$ cat src/rtl/reset_sequencer.sv
// Sequenced reset generator: async assert, synchronised release, minimum assertion window,
// then in-order per-channel release with programmable gaps, per-channel holds and soft reset.
module reset_sequencer #(
    parameter int SYNC_STAGES = 3,
    parameter int NUM_OUT     = 4,
    parameter int DELAY_W     = 8,
    parameter int MIN_ASSERT  = 16
) (
    input  logic                         clk,
    input  logic                         resn_in,
    input  logic                         soft_rst_req,
    input  logic [NUM_OUT-1:0]           hold,
    input  logic [NUM_OUT*DELAY_W-1:0]   stage_delay,
    output logic [NUM_OUT-1:0]           resn_out,
    output logic                         done
);

    localparam int MA_W  = (MIN_ASSERT > 1) ? $clog2(MIN_ASSERT) : 1;
    localparam int CNT_W = (DELAY_W > MA_W) ? DELAY_W : MA_W;
    localparam int IDX_W = (NUM_OUT > 1) ? $clog2(NUM_OUT) : 1;

    localparam logic [CNT_W-1:0] HOLD_LAST = CNT_W'(MIN_ASSERT - 1);
    localparam logic [IDX_W-1:0] LAST_IDX  = IDX_W'(NUM_OUT - 1);

    typedef enum logic [1:0] {
        S_WAIT_SYNC,
        S_HOLD,
        S_SEQ,
        S_DONE
    } state_t;

    (* ASYNC_REG = "TRUE", IOB = "FALSE" *)
    logic [SYNC_STAGES-1:0]       sync_q;
    logic                         sync_ok;

    state_t                       state_q, state_d;
    logic [CNT_W-1:0]             cnt_q, cnt_d;
    logic [IDX_W-1:0]             idx_q, idx_d;
    logic [NUM_OUT-1:0]           resn_out_q, resn_out_d;
    logic                         done_q, done_d;
    logic [NUM_OUT*DELAY_W-1:0]   dly_q, dly_d;
    logic [CNT_W-1:0]             cur_dly;

    // Only the deassertion edge passes through the chain; assertion is immediate.
    always_ff @(posedge clk or negedge resn_in) begin
        if (!resn_in) begin
            sync_q <= '0;
        end else begin
            sync_q <= {sync_q[SYNC_STAGES-2:0], 1'b1};
        end
    end

    assign sync_ok = sync_q[SYNC_STAGES-1];
    assign cur_dly = CNT_W'(dly_q[idx_q*DELAY_W +: DELAY_W]);

    always_ff @(posedge clk or negedge resn_in) begin
        if (!resn_in) begin
            state_q    <= S_WAIT_SYNC;
            cnt_q      <= '0;
            idx_q      <= '0;
            resn_out_q <= '0;
            done_q     <= 1'b0;
            dly_q      <= '0;
        end else begin
            state_q    <= state_d;
            cnt_q      <= cnt_d;
            idx_q      <= idx_d;
            resn_out_q <= resn_out_d;
            done_q     <= done_d;
            dly_q      <= dly_d;
        end
    end

    always_comb begin
        state_d    = state_q;
        cnt_d      = cnt_q;
        idx_d      = idx_q;
        resn_out_d = resn_out_q;
        done_d     = done_q;
        dly_d      = dly_q;

        case (state_q)
            S_WAIT_SYNC: begin
                if (sync_ok) begin
                    state_d = S_HOLD;
                    cnt_d   = '0;
                end
            end
            S_HOLD: begin
                if (cnt_q == HOLD_LAST) begin
                    state_d = S_SEQ;
                    cnt_d   = '0;
                    idx_d   = '0;
                    dly_d   = stage_delay;
                end else begin
                    cnt_d = cnt_q + CNT_W'(1);
                end
            end
            S_SEQ: begin
                // A held channel freezes the whole sequence so release order is preserved.
                if (!hold[idx_q]) begin
                    if (cnt_q == cur_dly) begin
                        resn_out_d[idx_q] = 1'b1;
                        cnt_d             = '0;
                        if (idx_q == LAST_IDX) begin
                            state_d = S_DONE;
                            done_d  = 1'b1;
                        end else begin
                            idx_d = idx_q + IDX_W'(1);
                        end
                    end else begin
                        cnt_d = cnt_q + CNT_W'(1);
                    end
                end
            end
            S_DONE: begin
                resn_out_d = '1;
                done_d     = 1'b1;
            end
            default: begin
                state_d = S_WAIT_SYNC;
            end
        endcase

        // Soft reset outranks any release scheduled for the same edge.
        if (soft_rst_req && (state_q != S_WAIT_SYNC)) begin
            state_d    = S_HOLD;
            cnt_d      = '0;
            idx_d      = '0;
            resn_out_d = '0;
            done_d     = 1'b0;
        end
    end

    assign resn_out = resn_out_q;
    assign done     = done_q;

endmodule

$ cat config.mk
export PLATFORM = ihp-sg13g2
export DESIGN_NAME = reset_sequencer
export DESIGN_NICKNAME = d
export VERILOG_FILES = /design/src/rtl/reset_sequencer.sv
export SDC_FILE = /design/constraint.sdc
export NUM_CORES = 1
export LEC_CHECK = 0
export ABC_AREA = 1
export ABC_CLOCK_PERIOD_IN_PS = 1900
export BUFFER_PORTS_ARGS = -buffer_cell sg13g2_buf_2
export CAP_MARGIN = 0
export CELL_PAD_IN_SITES_DETAIL_PLACEMENT = 0
export CELL_PAD_IN_SITES_GLOBAL_PLACEMENT = 1
export CORE_MARGIN = 22
export CORE_UTILIZATION = 25
export CTS_CLUSTER_SIZE = 4
export DETAILED_ROUTE_END_ITERATION = 8
export GPL_TIMING_DRIVEN = 0
export PLACE_DENSITY_LB_ADDON = 0.1
export SLEW_MARGIN = 10
export SYNTH_ARGS = -nofsm -noshare
export SYNTH_HDL_FRONTEND = slang
export SYNTH_SLANG_ARGS = --single-unit
$ cat constraint.sdc
create_clock -name clk -period 1.9 [get_ports clk]
set_input_delay 0.475 -clock clk [delete_from_list [all_inputs] [get_ports clk]]
set_output_delay 0.475 -clock clk [all_outputs]
set_load 0.01 [all_outputs]
* Word-level counts from Yosys, hierarchy flattened *
Cells that the tools add are included.

word-level totals
  register bits = 52
  input bits = 39
  word-level logic and storage cells = 70

operators by class
  add/subtract/negate cells = 2
  $lt $le $gt $ge = 2
  equal/unequal tests = 12
  shifts and indexed selects = 1
  muxes and demuxes = 32
  bitwise logic cells = 1
  reduce and logical (&&, ||, !) cells = 13

operators with widths
  kind                                                 number
  two-way mux 8 bit                                    5
  variable part select 32 x 6 -> 8 bit                 1
  one-hot mux 8 bit (3 select lines)                   1
  two-way mux 2 bit                                    11
  inequality test 3 bit (second input constant)        6
  two-way mux 4 bit                                    3
  adder 8 x 1 -> 8 bit (second input constant)         1
  == test 8 x 4 -> 1 bit (second input constant)       1
  == test 8 bit                                        1
  one-hot mux 4 bit (2 select lines)                   1
  == test 2 bit (second input constant)                3
  two-way mux 1 bit                                    6
  one-hot mux 2 bit (3 select lines)                   1
  AND reduction 3 bit                                  2
  AND reduction 6 bit                                  1
  nonzero test 3 bit                                   2
  AND reduction 5 bit                                  1
  OR 4 bit                                             1
  one-hot mux 2 bit (2 select lines)                   1
  AND reduction 4 bit                                  1
  nonzero test 4 bit                                   1
  < comparator 2 x 3 -> 1 bit (second input constant)  1
  adder 2 x 1 -> 2 bit (second input constant)         1
  binary-select mux 1 bit (select 2 bit)               1
  8 further kinds                                      9

* Depth between registers and ports, before layout *
Gate-level depths: netlist of the first run.

  depth in word-level cells = 9
  gate-level depth with buffers = 16
  gate-level depth less buffers = 15

* Worst setup path before layout of the first run *
OpenSTA, ideal clock, no wires.

  path type = flip-flop to flip-flop
  from = register idx_q[1]
  to = register resn_out_q[0] (netlist: resn_out[0])
  setup time = 0.128 ns
  data arrival time = 1.165 ns
  data required time = 1.772 ns
  slack = 0.607 ns
  stages on the path, launching flop included = 15
  buffers on the path = 1
  cells stage by stage = dfrbpq_1 -> buf_16 -> nor2_2 -> nand2_1 -> nand2_1 -> nor2_1 -> xnor2_1 -> nand2_2 -> nor2_2 -> nand2_2 -> nand2_2 -> nand2_2 -> nor2_2 -> nand2_1 -> o21ai_1

on the way
  word-level cells in the longest chain between the ends = 9

ends and longest elaborated chain
  item                                                                                                                    RTL line  RTL
  start: declaration                                                                                                      38        logic [IDX_W-1:0] idx_q, idx_d;
  start signal: assignment                                                                                                67        idx_q <= idx_d;
  < comparator 2 x 3 -> 1 bit (implied by the code) / greater-or-equal comparator 2 x 1 -> 1 bit (equally long branches)  103       resn_out_d[idx_q] = 1'b1;
  logical AND 1 bit (implied by the code)                                                                                 103
  two-way mux 1 bit (implied by the code)                                                                                 103
  demux 1 bit (select 2 bit)                                                                                              103
  OR 4 bit (no source line)                                                                                               --
  two-way mux 4 bit                                                                                                       102       if (cnt_q == cur_dly) begin
  two-way mux 4 bit                                                                                                       101       if (!hold[idx_q]) begin
  one-hot mux 4 bit (2 select lines)                                                                                      82        case (state_q)
  two-way mux 4 bit                                                                                                       126       if (soft_rst_req && (state_q != S_WAIT_SYNC)) begin
  end signal: assignment                                                                                                  68        resn_out_q <= resn_out_d;
  end: declaration                                                                                                        39        logic [NUM_OUT-1:0] resn_out_q, resn_out_d;

Parallel ways exist; a longest one is shown, timed or not. The select of a mux whose other input is x is not followed.
A chain may end at the register's enable or synchronous reset.

* Final worst setup path of the first run *
  from = register idx_q[0]
  to = register resn_out_q[0] (netlist: resn_out[0])

Same word-level chain as after synthesis.

==> results of run 1 <==
area by class of cell:
type | instances | area (um2) | share of cell area [%]
multi-input cells | 221 | 2230 | 37.89
plain buffers | 9 | 176.0 | 2.990
clock inverters | 4 | 21.77 | 0.3699
clock buffers | 9 | 212.3 | 3.607
tie cells | 1 | 7.258 | 0.1233
flip-flops and latches | 52 | 2547 | 43.28
repair buffers | 59 | 524.4 | 8.909
inverters | 28 | 166.9 | 2.836
cells in the final DEF (no fill, tap or decap):
master	netlist	routed
xnor2_1	5	5
mux2_1	32	32
nor2b_1	6	6
buf_4	0	2
nor3_1	8	8
nor2_2	8	9
a22oi_1	3	3
tiehi	1	1
or2_1	1	1
nand2_2	11	12
buf_16	2	2
o21ai_1	8	8
inv_1	24	28
nor4_1	2	2
inv_4	2	2
inv_2	2	2
nand2b_1	1	1
nor3_2	2	2
and2_1	1	1
buf_8	2	11
a21oi_1	8	8
buf_2	1	46
nand3_1	18	18
dfrbpq_1	52	52
nand2_1	67	66
nand4_1	10	10
nor2_1	30	29
buf_1	4	16
power groups by stage:
stage / sequential [mW] / clock [mW] / combinational, mW
2_1_floorplan: 1.68 / 0 / 0.489
3_3_place_gp: 1.69 / 0 / 0.711
3_5_place_dp: 1.69 / 0 / 0.725
4_1_cts: 1.67 / 0.684 / 0.732
5_1_grt: 1.68 / 0.730 / 0.829
6_report: 1.67 / 0.662 / 0.731
routing by layer:
layer	share of wire, %	up-vias	GRT usage [%]
Metal5	0	-	0
Metal4	0.13	0	0
Metal3	48	4	7.965
Metal2	52	976	10.70
Metal1	-	1208	-
sequential cells by signal, indices dropped and copies added (netlist names):
signal / count
sync_q: 3
idx_q: 2
state_q: 2
done: 1
dly_q: 32
resn_out: 4
cnt_q: 8
through the flow:
stage	setup WS (ns)	cells	hold WS [ns]
6_report	0.1489	383	0.1953
5_1_grt	0.002649	383	0.2049
4_1_cts	0.002863	383	0.1953
3_5_place_dp	-0.1221	370	0.1850
3_3_place_gp	0.2616	354	0.1853
2_1_floorplan	0.6068	311	0.1836
how the worst min path moves through the flow:
stage,startpoint,to,slack [ns]
6_report,sync_q[0],sync_q[1],0.20
2_1_floorplan,sync_q[0],sync_q[1],0.18
3_3_place_gp,sync_q[0],sync_q[1],0.19
4_1_cts,sync_q[0],sync_q[1],0.20
3_5_place_dp,sync_q[0],sync_q[1],0.19
5_1_grt,sync_q[0],sync_q[1],0.20
kinds of logic (layout without fill, tap and decap cells):
group | Yosys count | after routing | share of synthesized area [%]
flops | 52 | 52 | 49.75
compound gates | 19 | 19 | 3.471
simple gates | 165 | 165 | 27.18
mux | 32 | 32 | 11.34
xor+xnor | 5 | 5 | 1.417
other cells | 1 | 1 | 0.1417
buf+inv | 37 | 109 | 6.698
repair_timing:
item,in CTS,in global routing
cloned,0,0
pin swaps,0,2
hold buffers,0,0
setup endpoints to repair,16,17
resized for setup,2,6
==> out/qor.yml, run 1 <==
htreeDepth: 3
path_common_cell: "nand2_1"
finClkSkew_ns: 0.003900
clockBufferDepth: 2
grt_setup_unrepaired: "false"
worst_pin_slew_ns: 0.3107
synth_area_um2: 5120
drv_slew: 0
via_per_inst: 5.713
drtIter0Drc: 88
remaining_drc_errors: 0
wl_metal4_um: 14
nWellTaps: 0
crit_slowest_cell: "dfrbpq_1"
cts_made_buffers: 9
grt_pass1_wl_mm: 17.07
clk_latency_ns: 0.18
outcome: "completed"
gp_congestion: 0.4913
final_util_pct: 29.52
ys_types: 27
die_x_um: 187.1
synth-seq-area-share_pct: 49.75
root_buffer: "buf_8"
finalHoldViolCount: 0
metal3WireLength_mm: 5.316
combPwrFrac_pct: 23.8
yosysTopAreaCellShare_pct: 49.75
r2r-start: "idx_q[0]"
relSlewSlack_pct: 87.61
fanout_violations: 0
fmax_mhz: 571.1
nNetsFinal: 420
rr_worst_depth: 16
total_power_mw: 3.065
cp_num_buf_inv: 3
fillers: 1381
irDropWorstVdd_v: 0.007935
min_period_over_period_pct: 92.17
globalRouteTotalUtil_pct: 4.594
timing.rr.end: "resn_out[0]"
io_buffer_count: 43
dieArea_um2: 35010
grt_max_degree: 9
tns_ns: 0
slowest_delay_ns: 0.21
crit_type: "reg -> reg"
crit_end: "resn_out[0]"
wirelength_metal2_mm: 5.836
p_leak_nw: 901.0
synth.top_cells.by_count: "nand2_1, dfrbpq_1, mux2_1"
dp_hpwl_mm: 8.910
yosys_warnings: 1
area_growth_pct: 14.95
powerDensity_nw_per_um2: 520.7
worstPathCellList: "buf_16, buf_4, nor2_2, buf_2, nand2_1, nand2_1, nor2_1, xnor2_1, nand2_1, nor2_2, nand2_2, nand2_2, nand2_2, nor2_2, nand2_1, o21ai_1"
die_h_um: 187.1
drt_pass1_iterations: 4
wl_per_cell_um: 29.16
diodes: 0
path_clk_slew_ns: 0.04
hp-class: "reg -> reg"
final_area_um2: 5886
synth-seq-cells: 52
cp-end-kind: "register"
p_switching_mw: 0.7913
cp.required_ns: 1.95
placed_cell_area_um2: 5626
p_seq_share_pct: 54.5
postCtsSetupRepairBufs: 0
setup_viol: 0
crit_start: "idx_q[0]"
cts_tree: "done"
intPower_mw: 2.273
setup.worst_path.start_class: "register"
syn_inst: 311
drive_gt1_share_pct: 22.98
synth_top_area_cell: "dfrbpq_1"
num_io_pins: 44
ys.flop_type: "dfrbpq_1"
synth.area.top_cells: "dfrbpq_1, mux2_1, nand2_1, nor2_1, nand3_1"
antenna_found_initial: 0
antenna_left: 0
grt-ovfl-total: 0
synth.most_common_cell: "nand2_1"
syn_avg_cell_area_um2: 16.46
initial_utilization_pct: 25.68
drt-total-wl_mm: 11.17
synth_fp_nets: 350
min_path_cells: 0
clock_sinks: 52
rows: 37
critPathArrivalTime_ns: 1.80
cp.depth: 16
first_global_vias: 2428
crit_family: "simple AND/OR/NAND/NOR gates"
reg2reg_slack_ns: 0.15
core_region_area_um2: 19940
via_count: 2188
p_clk_share_pct: 21.6
path_max_fanout: 8
fin_crit_ns: 1.751
p_sw_share_pct: 25.82
timing.max_cap.violations: 0
No activity file was read; power rests on OpenSTA's default activity.
==> run 2, diff against run 1 <==
Settings changed: CELL_PAD_IN_SITES_DETAIL_PLACEMENT 0 to not set, CELL_PAD_IN_SITES_GLOBAL_PLACEMENT 1 to not set, PLACE_DENSITY_LB_ADDON 0.1 to not set.
==> run 2 against run 1 <==
Compared with the run above: sequential power hardly changed; die area stayed put; clock skew hardly changed; non-clock buffer count is 3 higher; global-route usage is 0.46 points lower.
==> out/qor.yml, run 2 (same netlist as run 1, synthesis figures left out) <==
outcome: "completed"
cp-end-kind: "register"
path_common_cell: "nand2_2"
wirelength_metal2_mm: 5.978  # +2.4%
antenna_found_initial: 0  # unchanged
drtIter0Drc: 113  # +28%
finClkSkew_ns: 0.003446  # -0.0004536 ns
r2r-start: "idx_q[0]"
reg2reg_slack_ns: 0.14  # about the same
drv_slew: 0  # unchanged
grt_max_degree: 9  # unchanged
dp_hpwl_mm: 8.230  # -7.6%
hp-start: "sync_q[0]"
diodes: 0  # unchanged
worst_pin_slew_ns: 0.3120  # +0.001326 ns
clock_sinks: 52  # unchanged
intPower_mw: 2.274  # about the same
first_global_vias: 2301  # -5.2%
rr_worst_depth: 16  # unchanged
regMostFlops: "dly_q"
core_region_area_um2: 19940  # unchanged
htreeDepth: 3  # unchanged
setup.worst_path.start_class: "register"
crit_type: "reg -> reg"
nNetsFinal: 423  # +0.71%
clockBufferDepth: 2  # unchanged
grt_setup_unrepaired: "false"
nWellTaps: 0  # unchanged
fmax_mhz: 567.5  # -0.62%
irDropWorstVdd_v: 0.005473  # -31%
dieArea_um2: 35010  # unchanged
setup_viol: 0  # unchanged
p_sw_share_pct: 24.96  # -0.86 points
wl_metal4_um: 372  # +2600%
p_clk_share_pct: 20.8  # -0.8 points
via_count: 2288  # +4.6%
cts_tree: "done"
use_metal2_pct: 11.39  # +0.69 points
num_io_pins: 44  # unchanged
worstPathCellList: "buf_16, buf_2, buf_8, buf_2, nand3_1, nand2_1, nor2_1, xnor2_1, nand2_1, nor2_2, nand2_2, nand2_2, nand2_2, nor2_2, buf_1, o21ai_1"
gp_congestion: 0.5022  # +2.2%
root_buffer: "buf_8"
drive_gt1_share_pct: 22.28  # -0.70 points
rows: 37  # unchanged
grt-ovfl-total: 0  # unchanged
critPathArrivalTime_ns: 1.82  # +0.02 ns
place_ws_ns: -0.1350  # -0.01291 ns
largest_reg_flops: 32  # unchanged
layout_commonest_cell: "nand2_1"
hp-class: "reg -> reg"
slowest_delay_ns: 0.21  # about the same
min_period_over_period_pct: 92.74  # +0.57 points
final_util_pct: 29.58  # +0.055 points
area_growth_pct: 15.17
antenna_left: 0  # unchanged
timing.max_cap.violations: 0  # unchanged
path_clk_slew_ns: 0.03  # about the same
use_metal3_pct: 5.696  # -2.3 points
drt-total-wl_mm: 10.25  # -8.2%
crit_family: "simple AND/OR/NAND/NOR gates"
relSlewSlack_pct: 87.56  # about the same
grt_util_metal4_pct: 0.1442  # +0.14 points
busiest_layer: "Metal2"
p_leak_nw: 904.5  # +0.39%
combPwrFrac_pct: 24.0  # +0.2 points
io_buffer_count: 43  # unchanged
finalHoldViolCount: 0  # unchanged
final_cell_mix: "nand2_1, dfrbpq_1, buf_2"
cp_num_buf_inv: 5  # +2
fin_ws_ns: 0.1380  # -0.01086 ns
powerDensity_nw_per_um2: 514.1  # -1.3%
crit_slowest_cell: "dfrbpq_1"
clk_latency_ns: 0.18  # about the same
metal3WireLength_mm: 3.883  # -27%
initial_utilization_pct: 25.68  # unchanged
die_h_um: 187.1  # unchanged
whs_endpoint: "sync_q[1]"
cts_made_buffers: 9  # unchanged
tns_ns: 0  # unchanged
p_switching_mw: 0.7565  # -4.4%
cp.required_ns: 1.96  # about the same
fillers: 1357  # -1.7%
via_per_inst: 5.927  # +3.8%
min_path_cells: 0  # unchanged
fin_crit_ns: 1.762  # +0.01086 ns
globalRouteTotalUtil_pct: 4.133  # -0.46 points
path_max_fanout: 8  # unchanged
whs_ns: 0.1965  # +0.001201 ns
p_seq_share_pct: 55.2  # +0.7 points
die_x_um: 187.1  # unchanged
grt_pass1_wl_mm: 15.82  # -7.3%
remaining_drc_errors: 0  # unchanged
timing.rr.end: "resn_out[2]"
wl_per_cell_um: 26.54  # -9.0%
drt_pass1_iterations: 4  # unchanged
fanout_violations: 0  # unchanged
[run 2: cell count changes in the layout (fill, tap and decap cells not counted)]
cell    previous run  this run
nor2_1            29        30
nor2_2             9         8
buf_4              2         1
buf_1             16        20
[run 2: worst max path at each step]
stage | start | end | slack, ns | cells after the start
floorplan | idx_q[1] | resn_out[0] | 0.61 | 14
global placement | soft_rst_req | cnt_q[5] | 0.29 | 9
detailed placement | idx_q[0] | cnt_q[5] | -0.13 | 12
CTS | idx_q[0] | resn_out[0] | 0.03 | 16
global route | idx_q[0] | resn_out[1] | 0.007 | 16
finish | idx_q[0] | resn_out[2] | 0.14 | 16
[run 2: layout make-up]
cell class | count | area [um2] | share of cell area, %
Timing Repair Buffer | 62 | 538.9 | 9.138
Clock inverter | 4 | 21.77 | 0.3692
Buffer | 9 | 176.0 | 2.985
Sequential cell | 52 | 2547 | 43.20
Inverter | 28 | 166.9 | 2.831
Tie cell | 1 | 7.258 | 0.1231
Clock buffer | 9 | 212.3 | 3.600
Multi-Input combinational cell | 221 | 2226 | 37.75
[run 2: power groups by stage]
stage	clock (mW)	combinational (mW)	sequential, mW
2_1_floorplan	0	0.489	1.68
4_1_cts	0.642	0.714	1.68
6_report	0.630	0.728	1.67
3_5_place_dp	0	0.707	1.69
5_1_grt	0.678	0.813	1.69
3_3_place_gp	0	0.672	1.68
[run 2: through the flow]
| stage | instances | total power [mW] | area (um2) |
|---|---|---|---|
| global route | 386 | 3.177 | 5897 |
| floorplan | 311 | 2.168 | 5120 |
| global placement | 354 | 2.354 | 5510 |
| finish | 386 | 3.031 | 5897 |
| CTS | 384 | 3.031 | 5873 |
| detailed placement | 371 | 2.395 | 5634 |
[run 2: what timing repair did]
action,CTS,global route
setup buffers,0,2
pin swaps,0,1
gates resized for setup,2,3
hold buffers,0,0
setup endpoints to repair,11,13
[run 2: metal layers]
| metal | share of wire (%) | up-vias |
|---|---|---|
| Metal1 | - | 1213 |
| Metal2 | 58 | 1014 |
| Metal3 | 38 | 59 |
| Metal4 | 3.6 | 2 |
| Metal5 | 0.12 | - |
==> run 3, diff against run 2 <==
Settings changed: ABC_CLOCK_PERIOD_IN_PS 1900 to 2060.
Clock period 1.9 ns to 2.06 ns, I/O delays scaled along.
==> run 3 against run 2 <==
Compared with the run above: die area is the same; sequential power down 8%; clock power down 7.8%; setup slack gained 0.074 ns; critical path depth shrank 4; clock-buffer cell count did not move; total power down 8.3%; largest cell class unchanged; largest power group unchanged.
==> out/qor.yml, run 3 (same netlist as run 1, synthesis figures left out) <==
multi_input_area_um2: 2226  # unchanged
p_seq_share_pct: 55.5  # +0.3 points
finClkSkew_ns: 0.003884  # +0.0004380 ns
hold_buffers: 0  # unchanged
core_region_area_um2: 19940  # unchanged
grt_max_degree: 9  # unchanged
powerDensity_nw_per_um2: 473.1  # -8.0%
drt-total-wl_mm: 10.18  # -0.67%
p_leak_nw: 906.8  # +0.25%
remaining_drc_errors: 0  # unchanged
die_x_um: 187.1  # unchanged
fillers: 1353  # -0.29%
cp-end-kind: "register"
diodes: 0  # unchanged
reg2reg_slack_ns: 0.21  # +0.07 ns
layout_commonest_cell: "nand2_1"
clockBufferDepth: 2  # unchanged
min_period_over_period_pct: 89.72  # -3.0 points
path_max_fanout: 8  # unchanged
wl_per_cell_um: 26.50  # -0.16%
wl_metal4_um: 469  # +26%
crit_type: "reg -> reg"
cts_tree: "done"
drv_slew: 0  # unchanged
initial_utilization_pct: 25.68  # unchanged
htreeDepth: 3  # unchanged
via_per_inst: 5.911  # -0.27%
fin_crit_ns: 1.848  # +0.08621 ns
fmax_mhz: 541.1  # -4.7%
grt_pass1_wl_mm: 15.82  # unchanged
largest_reg_flops: 32  # unchanged
setup.worst_path.start_class: "register"
final_cell_mix: "nand2_1, dfrbpq_1, buf_2"
clock_sinks: 52  # unchanged
nNetsFinal: 421  # -0.47%
gp_congestion: 0.5022  # unchanged
regMostFlops: "dly_q"
area_growth_pct: 14.71
grt-ovfl-total: 0  # unchanged
die_h_um: 187.1  # unchanged
dp_cells: 371  # unchanged
io_buffer_count: 43  # unchanged
first_global_vias: 2301  # unchanged
drt_pass1_iterations: 4  # unchanged
ctsResizeCount: 0  # -2
irDropWorstVdd_v: 0.005045  # -7.8%
grt_setup_unrepaired: "false"
metal3WireLength_mm: 3.885  # about the same
finalHoldViolCount: 0  # unchanged
drtIter0Drc: 121  # +7.1%
path_clk_slew_ns: 0.03  # about the same
antenna_left: 0  # unchanged
fanout_violations: 0  # unchanged
fin_cells: 384  # -0.52%
worst_pin_slew_ns: 0.3079  # -0.004103 ns
regArea_um2: 2547  # unchanged
wirelength_metal2_mm: 5.822  # -2.6%
tns_ns: 0  # unchanged
clk_latency_ns: 0.18  # about the same
dp_hpwl_mm: 8.230  # unchanged
via_count: 2270  # -0.79%
intPower_mw: 2.086  # -8.3%
timing.max_cap.violations: 0  # unchanged
critPathArrivalTime_ns: 1.89  # +0.07 ns
antenna_found_initial: 0  # unchanged
final_util_pct: 29.46  # -0.12 points
nWellTaps: 0  # unchanged
relSlewSlack_pct: 87.72  # +0.16 points
p_sw_share_pct: 24.89  # -0.062 points
cts_made_buffers: 9  # unchanged
outcome: "completed"
postCtsSetupRepairBufs: 0  # unchanged
placed_cell_area_um2: 5634  # unchanged
rows: 37  # unchanged
cp.required_ns: 2.10  # +0.14 ns
globalRouteTotalUtil_pct: 4.133  # unchanged
dieArea_um2: 35010  # unchanged
root_buffer: "buf_8"
combPwrFrac_pct: 23.5  # -0.5 points
num_io_pins: 44  # unchanged
hp-class: "reg -> reg"
setup_viol: 0  # unchanged
final_area_um2: 5873  # -0.40%
p_switching_mw: 0.6917  # -8.6%
drive_gt1_share_pct: 21.88  # -0.40 points
total_power_mw: 2.778  # -8.3%
p_clk_share_pct: 20.9  # about the same
[run 3: cell types whose count changed in the layout (fill, tap and decap cells not counted)]
cell | before | now
buf_2 | 46 | 45
buf_4 | 1 | 0
[run 3: layout make-up]
| cell class | count | area share (%) |
|---|---|---|
| clock inverters | 4 | 0.3707 |
| multi-input cells | 221 | 37.91 |
| plain buffers | 9 | 2.997 |
| inverters | 28 | 2.842 |
| tie cells | 1 | 0.1236 |
| flip-flops and latches | 52 | 43.37 |
| clock buffers | 9 | 3.614 |
| repair buffers | 60 | 8.774 |
[run 3: path summary, 6_finish.rpt]
path / startpoint / to / cells after the start
worst min-delay path: sync_q[0] / sync_q[1] / 0
worst max register to register: idx_q[0] / cnt_q[5] / 12
min in group asynchronous: resn_in / dly_q[27] / 2
max in group asynchronous: resn_in / cnt_q[0] / 4
worst min register to register: sync_q[0] / sync_q[1] / 0
worst max-delay path: idx_q[0] / cnt_q[5] / 12
[run 3: worst max-delay path: stages, from the launching register on]
cell,delay (ns)
dfrbpq_1,0.21
buf_16,0.09
buf_2,0.15
nor2_2,0.08
buf_1,0.20
a22oi_1,0.12
a21oi_1,0.11
inv_1,0.14
nand2_2,0.15
inv_2,0.06
buf_1,0.18
a21oi_1,0.11
nor3_1,0.11
[run 3: stage by stage]
step	setup WS (ns)	hold slack, ns
final	0.2118	0.1965
after global routing	0.06331	0.2014
after CTS	0.007709	0.1965
after detailed placement	0.02503	0.1879
after global placement	0.4110	0.1841
after floorplan	0.7409	0.1836
[run 3: power by group through the flow]
stage	Clock, mW	Sequential [mW]	Combinational (mW)
floorplan	0	1.55	0.451
global placement	0	1.55	0.620
detailed placement	0	1.56	0.652
CTS	0.592	1.55	0.656
global route	0.626	1.55	0.733
finish	0.581	1.54	0.654
[run 3: per-layer routing]
metal	vias to the layer above	global-route usage, %	part of all wire [%]
Metal5	-	0	0
Metal4	0	0.1442	4.6
Metal3	57	5.696	38
Metal2	1005	11.39	57
Metal1	1208	-	-
